## src/rtl/wb_fwd_broadcast.sv

```systemverilog
// Writeback broadcast: per-FU result FIFOs, up to two round-robin grants per cycle onto ROB/forwarding ports.
// Latency: push at t is broadcast at t+1 at the earliest and _dly one cycle later; an FU is stalled (ready=0) when its FIFO is full or on flush.
module wb_fwd_fifo #(
  parameter int W     = 38,
  parameter int DEPTH = 2
) (
  input  logic         clk,
  input  logic         reset_x,
  input  logic         flush,
  input  logic         push,
  input  logic         pop,
  input  logic [W-1:0] wdata,
  output logic [W-1:0] rdata,
  output logic         full,
  output logic         nempty
);
  localparam int AW = $clog2(DEPTH);

  logic [W-1:0]  mem [DEPTH];
  logic [AW-1:0] rd_ptr;
  logic [AW-1:0] wr_ptr;
  logic [AW:0]   count;

  assign rdata  = mem[rd_ptr];
  assign full   = (count == (AW+1)'(DEPTH));
  assign nempty = (count != '0);

  // DEPTH is a power of two, so the pointers wrap naturally.
  always_ff @(posedge clk or negedge reset_x) begin
    if (!reset_x) begin
      rd_ptr <= '0;
      wr_ptr <= '0;
      count  <= '0;
    end else if (flush) begin
      rd_ptr <= '0;
      wr_ptr <= '0;
      count  <= '0;
    end else begin
      if (push) wr_ptr <= wr_ptr + AW'(1);
      if (pop)  rd_ptr <= rd_ptr + AW'(1);
      count <= count + (AW+1)'(push) - (AW+1)'(pop);
    end
  end

  always_ff @(posedge clk) begin
    if (push) mem[wr_ptr] <= wdata;
  end
endmodule

module wb_fwd_broadcast #(
  parameter int DATA_LEN  = 32,
  parameter int PRF_SEL   = 6,
  parameter int BUF_DEPTH = 2
) (
  input  logic                clk,
  input  logic                reset_x,
  input  logic                flush,
  input  logic                fu0_valid,
  output logic                fu0_ready,
  input  logic [PRF_SEL-1:0]  fu0_ent,
  input  logic [DATA_LEN-1:0] fu0_data,
  input  logic                fu1_valid,
  output logic                fu1_ready,
  input  logic [PRF_SEL-1:0]  fu1_ent,
  input  logic [DATA_LEN-1:0] fu1_data,
  input  logic                fu2_valid,
  output logic                fu2_ready,
  input  logic [PRF_SEL-1:0]  fu2_ent,
  input  logic [DATA_LEN-1:0] fu2_data,
  output logic                robwe1,
  output logic                robwe2,
  output logic [PRF_SEL-1:0]  fwdrobent1,
  output logic [PRF_SEL-1:0]  fwdrobent2,
  output logic [DATA_LEN-1:0] fwdrobdata1,
  output logic [DATA_LEN-1:0] fwdrobdata2,
  output logic                robwe1_dly,
  output logic                robwe2_dly,
  output logic [PRF_SEL-1:0]  fwdrobent1_dly,
  output logic [PRF_SEL-1:0]  fwdrobent2_dly,
  output logic [DATA_LEN-1:0] fwdrobdata1_dly,
  output logic [DATA_LEN-1:0] fwdrobdata2_dly
);
  typedef struct packed {
    logic [PRF_SEL-1:0]  ent;
    logic [DATA_LEN-1:0] data;
  } res_t;

  function automatic logic [1:0] wrap3(input logic [1:0] a, input logic [1:0] b);
    logic [2:0] s;
    s = {1'b0, a} + {1'b0, b};
    return (s >= 3'd3) ? (s[1:0] - 2'd3) : s[1:0];
  endfunction

  res_t       wr_res [3];
  res_t       head   [3];
  logic [2:0] fu_valid;
  logic [2:0] full;
  logic [2:0] nempty;
  logic [2:0] ready;
  logic [2:0] push;
  logic [2:0] pop;
  logic [1:0] rr;
  logic [1:0] scan_idx;
  logic       g1_vld;
  logic       g2_vld;
  logic [1:0] g1;
  logic [1:0] g2;

  always_comb begin
    wr_res[0] = '{ent: fu0_ent, data: fu0_data};
    wr_res[1] = '{ent: fu1_ent, data: fu1_data};
    wr_res[2] = '{ent: fu2_ent, data: fu2_data};
  end

  assign fu_valid  = {fu2_valid, fu1_valid, fu0_valid};
  // No same-cycle pop credit: a full FIFO stalls its FU even while it is being drained.
  assign ready     = ~full & {3{~flush}};
  assign push      = fu_valid & ready;
  assign fu0_ready = ready[0];
  assign fu1_ready = ready[1];
  assign fu2_ready = ready[2];

  for (genvar n = 0; n < 3; n++) begin : g_fu
    wb_fwd_fifo #(
      .W     ($bits(res_t)),
      .DEPTH (BUF_DEPTH)
    ) u_fifo (
      .clk     (clk),
      .reset_x (reset_x),
      .flush   (flush),
      .push    (push[n]),
      .pop     (pop[n]),
      .wdata   (wr_res[n]),
      .rdata   (head[n]),
      .full    (full[n]),
      .nempty  (nempty[n])
    );
  end

  always_comb begin
    g1_vld   = 1'b0;
    g2_vld   = 1'b0;
    g1       = 2'd0;
    g2       = 2'd0;
    scan_idx = 2'd0;
    for (int k = 0; k < 3; k++) begin
      scan_idx = wrap3(rr, 2'(k));
      if (nempty[scan_idx] && !flush) begin
        if (!g1_vld) begin
          g1_vld = 1'b1;
          g1     = scan_idx;
        end else if (!g2_vld) begin
          g2_vld = 1'b1;
          g2     = scan_idx;
        end
      end
    end
  end

  always_comb begin
    pop = '0;
    for (int n = 0; n < 3; n++) begin
      pop[n] = (g1_vld && (g1 == 2'(n))) || (g2_vld && (g2 == 2'(n)));
    end
  end

  assign robwe1      = g1_vld;
  assign robwe2      = g2_vld;
  assign fwdrobent1  = g1_vld ? head[g1].ent  : '0;
  assign fwdrobdata1 = g1_vld ? head[g1].data : '0;
  assign fwdrobent2  = g2_vld ? head[g2].ent  : '0;
  assign fwdrobdata2 = g2_vld ? head[g2].data : '0;

  // Priority restarts just past the last FU served this cycle.
  always_ff @(posedge clk or negedge reset_x) begin
    if (!reset_x) begin
      rr <= 2'd0;
    end else if (flush) begin
      rr <= 2'd0;
    end else if (g2_vld) begin
      rr <= wrap3(g2, 2'd1);
    end else if (g1_vld) begin
      rr <= wrap3(g1, 2'd1);
    end
  end

  always_ff @(posedge clk or negedge reset_x) begin
    if (!reset_x) begin
      robwe1_dly      <= 1'b0;
      robwe2_dly      <= 1'b0;
      fwdrobent1_dly  <= '0;
      fwdrobent2_dly  <= '0;
      fwdrobdata1_dly <= '0;
      fwdrobdata2_dly <= '0;
    end else begin
      robwe1_dly      <= robwe1;
      robwe2_dly      <= robwe2;
      fwdrobent1_dly  <= fwdrobent1;
      fwdrobent2_dly  <= fwdrobent2;
      fwdrobdata1_dly <= fwdrobdata1;
      fwdrobdata2_dly <= fwdrobdata2;
    end
  end

`ifndef SYNTHESIS
  dup_tag_a: assert property (@(posedge clk) disable iff (!reset_x)
    !(robwe1 && robwe2 && (fwdrobent1 == fwdrobent2)));
`endif
endmodule
```

## config.mk

```make
export PLATFORM = asap7
export DESIGN_NAME = wb_fwd_broadcast
export DESIGN_NICKNAME = d
export VERILOG_FILES = /design/src/rtl/wb_fwd_broadcast.sv
export SDC_FILE = /design/constraint.sdc
export NUM_CORES = 1
export LEC_CHECK = 0
export BUFFER_PORTS_ARGS = -buffer_cell BUFx2_ASAP7_75t_R
export CAP_MARGIN = 20
export CELL_PAD_IN_SITES_DETAIL_PLACEMENT = 1
export CELL_PAD_IN_SITES_GLOBAL_PLACEMENT = 1
export CORE_ASPECT_RATIO = 2
export CORE_UTILIZATION = 45
export CORNER = TC
export DETAILED_ROUTE_END_ITERATION = 7
export GPL_TIMING_DRIVEN = 0
export PLACE_DENSITY = 0.83
export RECOVER_POWER = 25
export SYNTH_ARGS = -nofsm -noshare
export SYNTH_HDL_FRONTEND = slang
export SYNTH_SLANG_ARGS = --single-unit
```

## constraint.sdc

```tcl
# times in ps, capacitances in fF
create_clock -name clk -period 472 [get_ports clk]
set_clock_uncertainty 15 [all_clocks]
set_input_delay 70.8 -clock clk [delete_from_list [all_inputs] [get_ports clk]]
set_output_delay 70.8 -clock clk [all_outputs]
set_load 1 [all_outputs]
```

; Word level (Yosys, flattened, before mapping)
; Memory sizes are Yosys's and may differ from the RTL's.
; Index checks and enable logic that the tools add are counted.
[totals]
output_inout_bits = 159
register_bits = 92
wordCells = 150
ramBits = 228
mem_count = 3
[mem_list]
columns = memory, depth, width, read_ports, rd_ports_with_merged_regs, write_ports, line_no
row1 = g_fu[0].u_fifo.mem, 2, 38, 1, 0, 1, 19  ; logic [W-1:0] mem [DEPTH];
row2 = g_fu[1].u_fifo.mem, 2, 38, 1, 0, 1, 19
row3 = g_fu[2].u_fifo.mem, 2, 38, 1, 0, 1, 19
[op_classes]
addsub = 21
muxes = 62
order_cmp = 10
reduce_logical = 25
bitwise_logic = 6
n_eq_ne = 7
[ops]
columns = operator, count
row1 = $bmux 38 s2, 2
row2 = $mux 38, 4
row3 = $mux 32, 2
row4 = $mux 2, 21
row5 = $mux 1, 28
row6 = $reduce_bool 2->1, 9
row7 = $ge 3x2->1 const B, 4
row8 = $mux 6, 2
row9 = $eq 2x2->1 const B, 5
row10 = $sub 2x2->2 const B, 5
row11 = $add 2x1->3 const B, 3
row12 = $logic_and 1x1->1, 9
row13 = $lt 2x3->1 const B, 3
row14 = $add 1x1->1 const B, 6
row15 = $add 2x1->2, 3
row16 = $and 3x3->3, 2
row17 = $bmux 1 s2, 3
row18 = $ge 3x3->1 const B, 2
row19 = $not 2->3, 2
row20 = $sub 2x1->2, 3
row21 = $eq 2x1->1 const B, 2
row22 = $logic_not 2->1, 2
row23 = $add 2x2->3 const B, 1
row24 = $logic_or 1x1->1, 3
row25 = 5 further kinds, 5

; Depth between registers and ports, before layout
; Gate-level depths: netlist of the first run.
[depth]
word_depth = 16
ltp_mapped = 10
ltp_nobuf = 6

; By module
; Synthesis of the first run repeated with hierarchy kept, for this count alone.
[hier_totals]
cells_unflattened = 1724
hier_area_um2 = 227.856
[by_module_without_submodules]
columns = mod, cells_each, area_each_um2, n_inst
row1 = wb_fwd_fifo at g_fu[1].u_fifo ..., 393, 51.074, 2
row2 = wb_fwd_broadcast, 544, 74.708, 1
row3 = wb_fwd_fifo at g_fu[0].u_fifo, 394, 51.001, 1

; Worst setup path before layout of the first run
; Ideal clock, no wire load.
[synth_path]
kind = register -> output
from = register g_fu[2].u_fifo.count[1]
to = output fwdrobent2[5]
path_slack_ps = 72.9
required_time_ps = 386.2
stages_incl_launch_ff = 9
arrival_ps = 313.3
n_path_buf = 2
cell_sequence = DFFASRHQNx1 -> AND2x2 -> OR4x1 -> OA211x2 -> BUFx6f -> BUFx12f -> OA211x2 -> AO21x1 -> OA211x2
[synth_between]
elab_chain_len = 15
elab_cells_between_ends = 26
cone_classes = mux (21) / bitwise (1) / reduce/logical (4)
[synth_rtl]
columns = element, line_no
row1 = "start, declared", 22  ; logic [AW:0] count;
row2 = "start signal, assigned", 41  ; count <= count + (AW+1)'(push) - (AW+1)'(pop);
row3 = $reduce_bool 2->1 *, 26  ; assign nempty = (count != '0);
row4 = $bmux 1 s2, 148  ; if (nempty[scan_idx] && !flush) begin
row5 = $mux 1 (not written as such), 148
row6 = $logic_and 1x1->1, 148
row7 = $mux 1, 148
row8 = $mux 2 or $mux 1 (tied branches), 149  ; if (!g1_vld) begin
row9 = $mux 2 or $mux 1 (tied branches), 148
row10 = $mux 2, 152  ; end else if (!g2_vld) begin
row11 = $mux 2, 149
row12 = $mux 2, 148
row13 = $not 2->3 (not written as such), 171  ; assign fwdrobent2 = g2_vld ? head[g2].ent : '0;
row14 = $bmux 38 s2, 171
row15 = $mux 38 (2 in a row), --
row16 = $mux 6 *, 171
row17 = "end, declared", 73  ; output logic [PRF_SEL-1:0] fwdrobent2,
; Mark *: on every way between the ends. The rest lies on a longest branch, timed or not. The select of a mux whose other input is x is not followed.

; Final worst setup path of the first run
[layout_path]
from = register g_fu[2].u_fifo.count[1]
to = output fwdrobdata2[13]
[layout_between]
elab_chain_len = 15
elab_cells_between_ends = 26
cone_classes = mux (21) / bitwise (1) / reduce/logical (4)
[layout_rtl]
columns = element, line_no
row1 = $reduce_bool 2->1 *, 26
row2 = $bmux 1 s2, 148
row3 = $mux 1 (not written as such), 148
row4 = $logic_and 1x1->1, 148
row5 = $mux 1, 148
row6 = $mux 2 or $mux 1 (tied branches), 149
row7 = $mux 2 or $mux 1 (tied branches), 148
row8 = $mux 2, 152
row9 = $mux 2, 149
row10 = $mux 2, 148
row11 = $not 2->3 (not written as such), 172  ; assign fwdrobdata2 = g2_vld ? head[g2].data : '0;
row12 = $bmux 38 s2, 172
row13 = $mux 38 (not written as such) (2 in a row), 172
row14 = $mux 32 *, 172
row15 = "end, declared", 75  ; output logic [DATA_LEN-1:0] fwdrobdata2,
; Marked as above.

==> summary.md, run 1 <==
| Metric | Value |
|---|---|
| Syn_area_per_cell | `0.131 sq um` |
| Syn Std Cell Area | `218 sq um` |
| Fin Setup TNS | `-2466 ps` |
| M3 wire len | `3480 um` |
| M4 WL post-DR | `499 um` |
| CP peak stage delay | `57 ps` |
| Leakage | `241 nW` |
| Reg2Reg Setup Slack | `84 ps` |
| Worst path cell trace | `BUFx3 > AND2x4 > OR4x1 > OA211x2 > BUFx6f > NOR2x2 > BUFx6f > BUFx12f > AO21x1 > OA211x2 > BUFx3` |
| Synth cell types | `31` |
| Placed Cells | `2266` |
| Hpwl dp | `4790 um` |
| Reg2Reg Launch Point | `g_fu[1].u_fifo.count[0]$_DFF_PN0_` |
| Yosys reg bits | `320` |
| RSZ-0062 raised after global routing | `yes` |
| GRT overflow | `0` |
| Clock tree sinks | `320` |
| Worst VDD drop | `6.29 mV` |
| Initial core utilization | `45.2%` |
| Num CTS Buffers | `16` |
| Routability Congestion | `0.599` |
| Period utilization | `110%` |
| DR top layer | `M5` |
| Crit Path Class | `reg -> out` |
| Cell count after synthesis | `1665` |
| Pwr Total | `4.29 mW` |
| CP startpoint kind | `flop` |
| Max-Cap Viols | `0` |
| Clock buffer depth | `3` |
| # DRC | `0` |
| Final worst setup slack | `-45.4 ps` |
| Post-synth top area share | `30.4%` |
| Core ar. | `483 sq um` |
| Area Overhead vs Synth | `26.7%` |
| Status | `complete, but fails checks` |
| TritonRoute pass-1 iters | `4` |
| Die width | `17.6 um` |
| Worst Hold Class | `in -> reg` |
| Ant. Diodes | `0` |
| Setup violators final | `76` |
| DRT M2 WL | `1950 um` |
| Final core utilization | `57.3%` |
| Area of the die | `583 sq um` |
| Setup WS pre-CTS | `-5.27 ps` |
| Average wire per cell in the routed design | `2.45 um` |
| Die Height | `33.2 um` |
| Hold Fails Final Rpt | `0` |
| Worst Path Required | `386 ps` |
| Vias/cell | `6.70` |
| Seq/Total Area, Yosys | `46.4%` |
| Fin crit period | `517 ps` |
| CTS tree | `built` |
| Layout Cells excl Fill | `2483` |
| Hold path cells | `3` |
| Crit path capture type | `output port` |
| Final WL | `6090 um` |
| Largest net degree at the start of global routing | `46` |
| Post-layout nets | `2363` |
| RR Endpoint | `g_fu[1].u_fifo.mem[0][21]$_DFFE_PP_` |
| Post-DRT Antenna Nets | `0` |
| Share of layout cells above drive strength 1 | `41.7%` |
| Largest fanout on the critical path | `8` |
| Worst skew pair latency | `88 ps` |
| R2R cell count | `11` |
| Clock root buffer | `BUFx8` |
| Tot GR Track Use | `12.3%` |
| Measured slew at the worst slew-check pin | `203 ps` |
| Failing checks | `setup timing` |
| YS warnings | `1` |
| Delay-heaviest family, CP | `buffers and inverters` |
| Hold-critical path endpoint | `g_fu[0].u_fifo.mem[0][14]$_DFFE_PP_` |
| Peak Freq | `1930 MHz` |
| H-Tree Depth | `1` |
| Power Density | `15500 nW/um^2` |
| Via count | `16.6k` |
| Number of global-route vias before repair | `16.5k` |
| Total I/O pin count | `279` |
| Synth area leader | `DFFHQNx1` |
| Synth top area cells | `DFFHQNx1, DFFASRHQNx1, AO21x1` |
| Hold Startpoint | `fu0_data[14]` |
| Final Slew Violations | `0` |
| Clock transition at the registers of the reported paths | `31 ps` |
| Slowest-stage cell, CP | `DFFASRHQNx1` |
| Worst Path Arrival | `432 ps` |
| Port bufs | `278` |
| CP startpoint | `g_fu[2].u_fifo.count[1]$_DFF_PN0_` |
| Worst Path Buf+Inv | `5` |
| First DRT Iteration DRCs | `236` |
| FP Rows | `115` |
| First-pass GRT wire length | `9090 um` |
| Max transition margin | `36.6%` |
-- layer usage --
| metal | track usage (%) | vias up |
|---|---|---|
| M1 | - | 6496 |
| M2 | 23.7 | 9188 |
| M3 | 30.0 | 813 |
| M4 | 2.72 | 150 |
| M5 | 2.50 | 0 |
| M6 | 0 | 0 |
| M7 | 0 | - |
-- layout make-up --
type,count,area (sq um)
multi-input combinational,1082,103
buffer,126,11.8
sequential,320,101
inverter,134,5.90
clock buffer,22,5.86
timing repair buffer,471,37.2
tap,230,6.71
fill,3558,206
tie,92,4.02
clock inverter,6,0.744
-- repair_timing --
item,CTS,global route
setup buffers,49,12
hold buffers,117,4
pin swaps,23,13
setup endpoints to repair,76,76
cloned,8,1
resized for setup,150,20
endpoints found under the hold margin,241,7
-- report_power, final --
group | leakage (nW) | total, mW | switching, mW | internal [mW]
registers | 66.1 | 1.46 | 0.202 | 1.26
logic | 165 | 2.29 | 1.06 | 1.23
clock network | 9.67 | 0.544 | 0.278 | 0.266
-- flip-flops by register name, summed over array words and instances, names as in the netlist, 2 cells and up --
register	cells
fwdrobent2_dly	6
fwdrobdata1_dly	32
g_fu.u_fifo.count	6
g_fu.u_fifo.mem	228
rr	2
g_fu.u_fifo.wr_ptr	3
g_fu.u_fifo.rd_ptr	3
fwdrobdata2_dly	32
fwdrobent1_dly	6
-- worst min-delay path, delay by kind of cell --
kind | cells | cell delay [ps]
buffers and inverters | 2 | 35
AOI/OAI and AO/OA | 1 | 21
-- cells in the mapped netlist, drive strengths merged --
library cell	n
BUF	128
DFFHQN	228
AND2	124
OA21	90
XOR2	1
TIEHI	1
AO32	1
AO21	348
OR2	1
OA211	83
AO221	2
AOI221	3
OR3	6
NAND2	136
AOI211	2
INV	134
AO31	1
MAJ	1
OR4	4
XNOR2	5
NOR2	225
OAI21	3
DFFASRHQN	92
AOI21	37
AND3	9
-- cells in the final DEF (no fill, tap or decap), types with 9 or more instances in the layout --
master	synthesis	final
AND2x2	124	88
AND2x4	0	36
AND3x1	9	9
AO21x1	348	348
AOI21x1	37	37
BUFx16f	0	14
BUFx2	111	437
BUFx3	8	121
BUFx6f	6	28
DFFASRHQNx1	92	92
DFFHQNx1	228	228
INVx1	134	131
NAND2x1	135	133
NOR2x1	224	224
OA211x2	83	83
OA21x2	90	90
TIEHIx1	1	92
-- how the worst max path moves through the flow --
stage                       to  slack [ps]  depth (start not counted)
3_5_place_dp   fwdrobdata2[20]          -5                          9
2_1_floorplan    fwdrobent2[5]          73                          8
6_report       fwdrobdata2[13]         -45                         11
5_1_grt        fwdrobdata2[10]         -58                         11
4_1_cts        fwdrobdata2[10]         -40                         11
3_3_place_gp   fwdrobdata2[20]          -3                          9
-- through the flow --
| step | area [sq um] | hold WS (ps) |
|---|---|---|
| 3_5_place_dp | 250 | 49.6 |
| 3_3_place_gp | 249 | 49.3 |
| 6_report | 277 | 2.88 |
| 5_1_grt | 277 | 0.521 |
| 4_1_cts | 275 | 2.29 |
| 2_1_floorplan | 222 | 34.6 |
-- cell families (layout without fill, tap and decap cells) --
group / Yosys count / after routing / share of synthesized area, %
buffers and inverters: 262 / 759 / 7.33
AOI/OAI and AO/OA: 570 / 570 / 25.4
and+or+nand+nor: 505 / 505 / 20.3
DFF: 320 / 320 / 46.4
adders and majority gates: 1 / 1 / 0.0601
other: 1 / 92 / 0.0200
xor gates and xnor gates: 6 / 6 / 0.440
No activity file was read; power rests on OpenSTA's default activity.
==> run 2: changes to the inputs <==
- ABC_AREA: not set -> 1
- PLACE_DENSITY: 0.83 -> not set
- PLACE_DENSITY_LB_ADDON: not set -> 0.1
==> run 2 against run 1 <==
  * The run still ends with setup timing unresolved
  * Critical path type unchanged
  * Die area grew 0.41%
  * Worst setup slack lost 64 ps
  * Non-clock buffer count grew 38
  * Core utilization grew 1.2 points
  * Synthesized cell count shrank 2.4%
  * Total power grew 27%
  * Register-to-register slack lost 74 ps
  * Sequential power grew 11%
  * Cell area grew 2.2%
  * Highest routed layer unchanged
  * Clock power grew 11%
  * Critical path depth grew 2
  * Global-route usage grew 0.47 points
==> summary.md, run 2 <==
| Metric | Value |
|---|---|
| Hold-critical path endpoint | `g_fu[0].u_fifo.mem[0][24]$_DFFE_PP_` |
| Hold Fails Final Rpt | `0` |
| Reg2Reg Launch Point | `rr[0]$_DFFE_PN0P_` |
| Max transition margin | `36.1%` |
| Post-synth top area share | `30.3%` |
| Ys flop type | `DFFHQNx1` |
| Syn Std Cell Area | `219 sq um` |
| Fin Setup TNS | `-7535 ps` |
| Initial core utilization | `45.4%` |
| Average wire per cell in the routed design | `2.59 um` |
| Post-layout nets | `2372` |
| Share of layout cells above drive strength 1 | `45.4%` |
| Crit Path Class | `reg -> out` |
| Clock buffer depth | `3` |
| Max FFs per register | `228` |
| Synth area leader | `DFFHQNx1` |
| Post-DRT Antenna Nets | `0` |
| Most frequent cell after synthesis | `AO21x1` |
| Finished Cell Area | `283 sq um` |
| Max-Cap Viols | `0` |
| Crit path capture type | `output port` |
| Cell count after synthesis | `1625` |
| Synth cell types | `31` |
| Via count | `16.9k` |
| First DRT Iteration DRCs | `153` |
| Top reg by flops | `g_fu.u_fifo.mem` |
| RR Endpoint | `g_fu[0].u_fifo.count[1]$_DFF_PN0_` |
| Period utilization | `123%` |
| Pwr Total | `5.45 mW` |
| FP Rows | `115` |
| Cell Area, Placed | `251 sq um` |
| Syn_area_per_cell | `0.135 sq um` |
| Worst VDD drop | `7.84 mV` |
| Clock transition at the registers of the reported paths | `19 ps` |
| Largest fanout on the critical path | `7` |
| Power Density | `19300 nW/um^2` |
| Core ar. | `483 sq um` |
| Number of global-route vias before repair | `16.5k` |
| CTS tree | `built` |
| First-pass GRT wire length | `9300 um` |
| Num CTS Buffers | `17` |
| Placed Cells | `2226` |
| Port bufs | `278` |
| Fin crit period | `581 ps` |
| Layout Cells excl Fill | `2493` |
| Area of the die | `585 sq um` |
| Worst skew pair latency | `90 ps` |
| Die Height | `33.2 um` |
| Setup violators final | `77` |
| YS warnings | `1` |
| # DRC | `0` |
| Die width | `17.6 um` |
| Synth top area cells | `DFFHQNx1, DFFASRHQNx1, AO21x1` |
| Hold slack final | `4.68 ps` |
| Largest net degree at the start of global routing | `45` |
| RSZ-0062 raised after global routing | `yes` |
| Worst Path Arrival | `495 ps` |
| Top flop regs | `g_fu.u_fifo.mem x228, fwdrobdata1_dly x32, fwdrobdata2_dly x32` |
| Routability Congestion | `0.589` |
| Commonest non-fill, non-tap cell in the layout | `BUFx2` |
| Final WL | `6460 um` |
| Post-synth top cells | `AO21x1, DFFHQNx1, OA21x2, NOR2x1, NAND2x1` |
| Total I/O pin count | `279` |
| Clock tree sinks | `320` |
| Tot GR Track Use | `12.8%` |
| GRT overflow | `0` |
| Vias/cell | `6.79` |
| Final Slew Violations | `0` |
| Reg2Reg Setup Slack | `9 ps` |
| Peak Freq | `1720 MHz` |
| Hold path cells | `3` |
| CP startpoint kind | `flop` |
| R2R cell count | `16` |
| Final worst setup slack | `-109 ps` |
| Yosys reg bits | `320` |
| Status | `complete, but fails checks` |
| Hpwl dp | `5030 um` |
| Seq/Total Area, Yosys | `46.2%` |
| Measured slew at the worst slew-check pin | `204 ps` |
| Worst Path Required | `386 ps` |
| Leakage | `239 nW` |
| Area Overhead vs Synth | `28.9%` |
| Hold Startpoint | `fu0_data[24]` |
| Worst Hold Class | `in -> reg` |
| Commonest non-fill, non-tap cells in the layout | `BUFx2, AO21x1, DFFHQNx1, OA21x2, NOR2x1` |
| TritonRoute pass-1 iters | `3` |
| Failing checks | `setup timing` |
| Ant. Diodes | `0` |
| H-Tree Depth | `1` |
| Async S/R FF share, synth | `28.7%` |
| Clock root buffer | `BUFx8` |
==> run 2: report_power, final <==
group	internal [mW]	leakage, nW	switching, mW
Combinational	1.73	161	1.50
Clock	0.317	11.5	0.286
Sequential	1.40	66.4	0.220
==> run 2: final cells by class <==
type / count / area, sq um
sequential: 320 / 101
inverter: 129 / 5.92
clock buffer: 25 / 6.90
tap: 230 / 6.71
tie: 92 / 4.02
multi-input combinational: 1057 / 104
clock inverter: 5 / 0.773
buffer: 116 / 11.7
timing repair buffer: 519 / 41.9
fill: 3563 / 200
==> run 2: worst max-delay path, cell delays in order, from the launching register on <==
cell and delay, ps:
DFFASRHQNx1 73, BUFx3 32, XOR2x2 36, NOR2x1 20, NOR3x1 26, NAND3x2 29
OAI21x1 25, BUFx3 30, INVx5 18, BUFx6f 22, AO21x1 24, OA21x2 25
NOR2x1 12, BUFx3 24
==> run 2: metrics by stage <==
step	util, %	setup slack [ps]
finish	58.6	-109
global route	58.6	-128
CTS	57.7	-105
detailed placement	52.0	-66.1
global placement	51.9	-61.7
floorplan	-	22.1
==> run 2: repair_timing <==
item	4_1_cts	5_1_grt
pin swaps	19	34
hold buffers	140	5
hold endpoints to repair	251	5
cloned	6	5
gates resized for setup	159	54
setup endpoints to repair	77	77
setup buffers	51	32
==> run 2: logic make-up after synthesis <==
kind of cell / Yosys count / share of synthesized area (%)
AOI/OAI and AO/OA: 585 / 27.4
other: 1 / 0.0199
DFF: 320 / 46.2
xor gates and xnor gates: 3 / 0.219
buffers and inverters: 247 / 6.77
and+or+nand+nor: 469 / 19.4
==> run 2: worst max path at each step <==
| stage | start | endpoint | slack [ps] |
|---|---|---|---|
| after floorplan | rr[0]$_DFFE_PN0P_ | fwdrobdata2[27] | 22 |
| after global placement | flush | fwdrobdata1[21] | -62 |
| after detailed placement | flush | fwdrobdata1[12] | -66 |
| after CTS | rr[0]$_DFFE_PN0P_ | fwdrobdata2[26] | -105 |
| after global routing | rr[0]$_DFFE_PN0P_ | fwdrobdata2[15] | -128 |
| final | rr[0]$_DFFE_PN0P_ | fwdrobent2[3] | -109 |
==> run 2: layer usage <==
layer	part of all wire [%]	GRT usage [%]	wire (um)
M5	2.8	2.49	184
M6	0	0	0
M3	56	30.6	3620
M7	0	0	0
M4	7.4	2.40	475
M2	34	25.8	2180
==> run 3: changes to the inputs <==
- TNS_END_PERCENT: not set -> 5
==> run 3 against run 2 <==
  * Worst setup slack gained 1.4 ps
  * Total power is 5.2% lower
  * Sequential cell count is the same
  * The flow still finishes with violations (setup timing)
==> summary.md, run 3 (synthesized netlist as in run 2, its figures left out) <==
| Metric | Value |
|---|---|
| Worst Path Required | `386 ps` |
| Area Overhead vs Synth | `25.3%` |
| Top flop regs | `g_fu.u_fifo.mem x228, fwdrobdata1_dly x32, fwdrobdata2_dly x32` |
| Final Slew Violations | `0` |
| Clock transition at the registers of the reported paths | `19 ps` |
| Core ar. | `483 sq um` |
| Total I/O pin count | `279` |
| Port bufs | `278` |
| Pwr Total | `5.17 mW` |
| Worst Path Arrival | `494 ps` |
| First DRT Iteration DRCs | `147` |
| RSZ-0062 raised after global routing | `yes` |
| Hold Startpoint | `fu2_data[22]` |
| # DRC | `0` |
| Ant. Diodes | `0` |
| Via count | `16.6k` |
| Clock root buffer | `BUFx8` |
| Clock tree sinks | `320` |
| Vias/cell | `6.81` |
| Final WL | `6270 um` |
| Routability Congestion | `0.589` |
| Hold-critical path endpoint | `g_fu[2].u_fifo.mem[0][22]$_DFFE_PP_` |
| Share of layout cells above drive strength 1 | `43.7%` |
| Largest fanout on the critical path | `10` |
| Hold path cells | `3` |
| Initial core utilization | `45.4%` |
| Max-Cap Viols | `0` |
| Tot GR Track Use | `12.7%` |
| Worst Hold Class | `in -> reg` |
| GRT overflow | `0` |
| Power Density | `18800 nW/um^2` |
| Crit path capture type | `output port` |
| Fin Setup TNS | `-7125 ps` |
| RR Endpoint | `g_fu[1].u_fifo.count[1]$_DFF_PN0_` |
| Max FFs per register | `228` |
| Period utilization | `123%` |
| Final worst setup slack | `-108 ps` |
| Fill count | `3553` |
| Post-layout nets | `2308` |
| Max transition margin | `35.8%` |
| Leakage | `224 nW` |
| Measured slew at the worst slew-check pin | `205 ps` |
| Commonest non-fill, non-tap cell in the layout | `BUFx2` |
| H-Tree Depth | `1` |
| First-pass GRT wire length | `9220 um` |
| Setup WS pre-CTS | `-66.1 ps` |
| Largest net degree at the start of global routing | `45` |
| Die width | `17.6 um` |
| Failing checks | `setup timing` |
| Final core utilization | `56.9%` |
| CTS tree | `built` |
| Reg2Reg Launch Point | `rr[0]$_DFFE_PN0P_` |
| Fin crit period | `580 ps` |
| Die Height | `33.2 um` |
| Crit Path Class | `reg -> out` |
| Worst VDD drop | `7.39 mV` |
| Peak Freq | `1720 MHz` |
| Post-DRT Antenna Nets | `0` |
| Top reg by flops | `g_fu.u_fifo.mem` |
| Setup violators final | `76` |
| CP startpoint kind | `flop` |
| FP Rows | `115` |
| Worst skew pair latency | `90 ps` |
| Number of global-route vias before repair | `16.3k` |
| Num CTS Buffers | `17` |
| CP startpoint | `rr[0]$_DFFE_PN0P_` |
| Hold Fails Final Rpt | `0` |
| Hpwl dp | `5030 um` |
| R2R cell count | `14` |
| Average wire per cell in the routed design | `2.58 um` |
| Clock buffer depth | `3` |
| TritonRoute pass-1 iters | `5` |
| Area of the die | `585 sq um` |
| Status | `complete, but fails checks` |
| Commonest non-fill, non-tap cells in the layout | `BUFx2, AO21x1, DFFHQNx1, OA21x2, NOR2x1` |
| Reg2Reg Setup Slack | `19 ps` |
[run 3: changes by cell type in the layout (fill, tap and decap cells not counted), sizes merged]
| cell | delta |
|---|---|
| BUF | -64 |
[run 3: layer usage]
metal	global-route usage, %	wire length (um)
M3	30.3	3500
M2	25.7	2150
M4	2.35	467
M6	0	0
M5	2.30	152
M7	0	0
[run 3: repair_timing]
action,in CTS,in global routing
endpoints found under the hold margin,251,5
pin swaps,42,7
gates cloned,4,0
setup buffers,22,2
endpoints found under the setup margin,77,77
resized for setup,129,10
hold buffers,140,5
[run 3: worst max-delay path by stage]
stage,to,slack (ps),cells after the start
finish,fwdrobdata2[30],-108,13
global route,fwdrobdata2[15],-125,14
CTS,fwdrobdata2[26],-105,14
detailed placement,fwdrobdata1[12],-66,12
global placement,fwdrobdata1[21],-62,12
floorplan,fwdrobdata2[27],22,12
[run 3: cell type report]
cell class / count / area, sq um / share of cell area [%]
clock inverter: 5 / 0.773 / 0.281
inverter: 129 / 5.83 / 2.12
clock buffer: 25 / 6.90 / 2.51
buffer: 118 / 11.0 / 4.01
sequential: 320 / 101 / 36.9
tap: 230 / 6.71 / 2.44
tie: 92 / 4.02 / 1.46
multi-input combinational: 1057 / 104 / 37.6
timing repair buffer: 453 / 34.8 / 12.7
[run 3: stage by stage]
step,std cells,hold slack (ps),cell area (sq um)
finish,2429,4.46,275
global route,2429,0.254,275
CTS,2422,0.215,275
detailed placement,2226,49.8,251
global placement,2224,49.5,250
floorplan,1716,34.6,223
[run 3: critical path, cell delays in order (launching register included)]
cell and delay [ps]:
DFFASRHQNx1 72, BUFx3 31, XOR2x2 36, NOR2x1 19, NOR3x1 27, NAND3x2 30, OAI21x1 25, BUFx3 30
INVx5 17, BUFx6f 27, NOR2x1 12, AO21x1 26, AOI21x1 20, BUFx2 25
[run 3: power breakdown]
part / switching, mW / total, mW / internal (mW)
Clock: 0.286 / 0.602 / 0.317
Sequential: 0.220 / 1.62 / 1.40
Combinational: 1.43 / 2.95 / 1.51
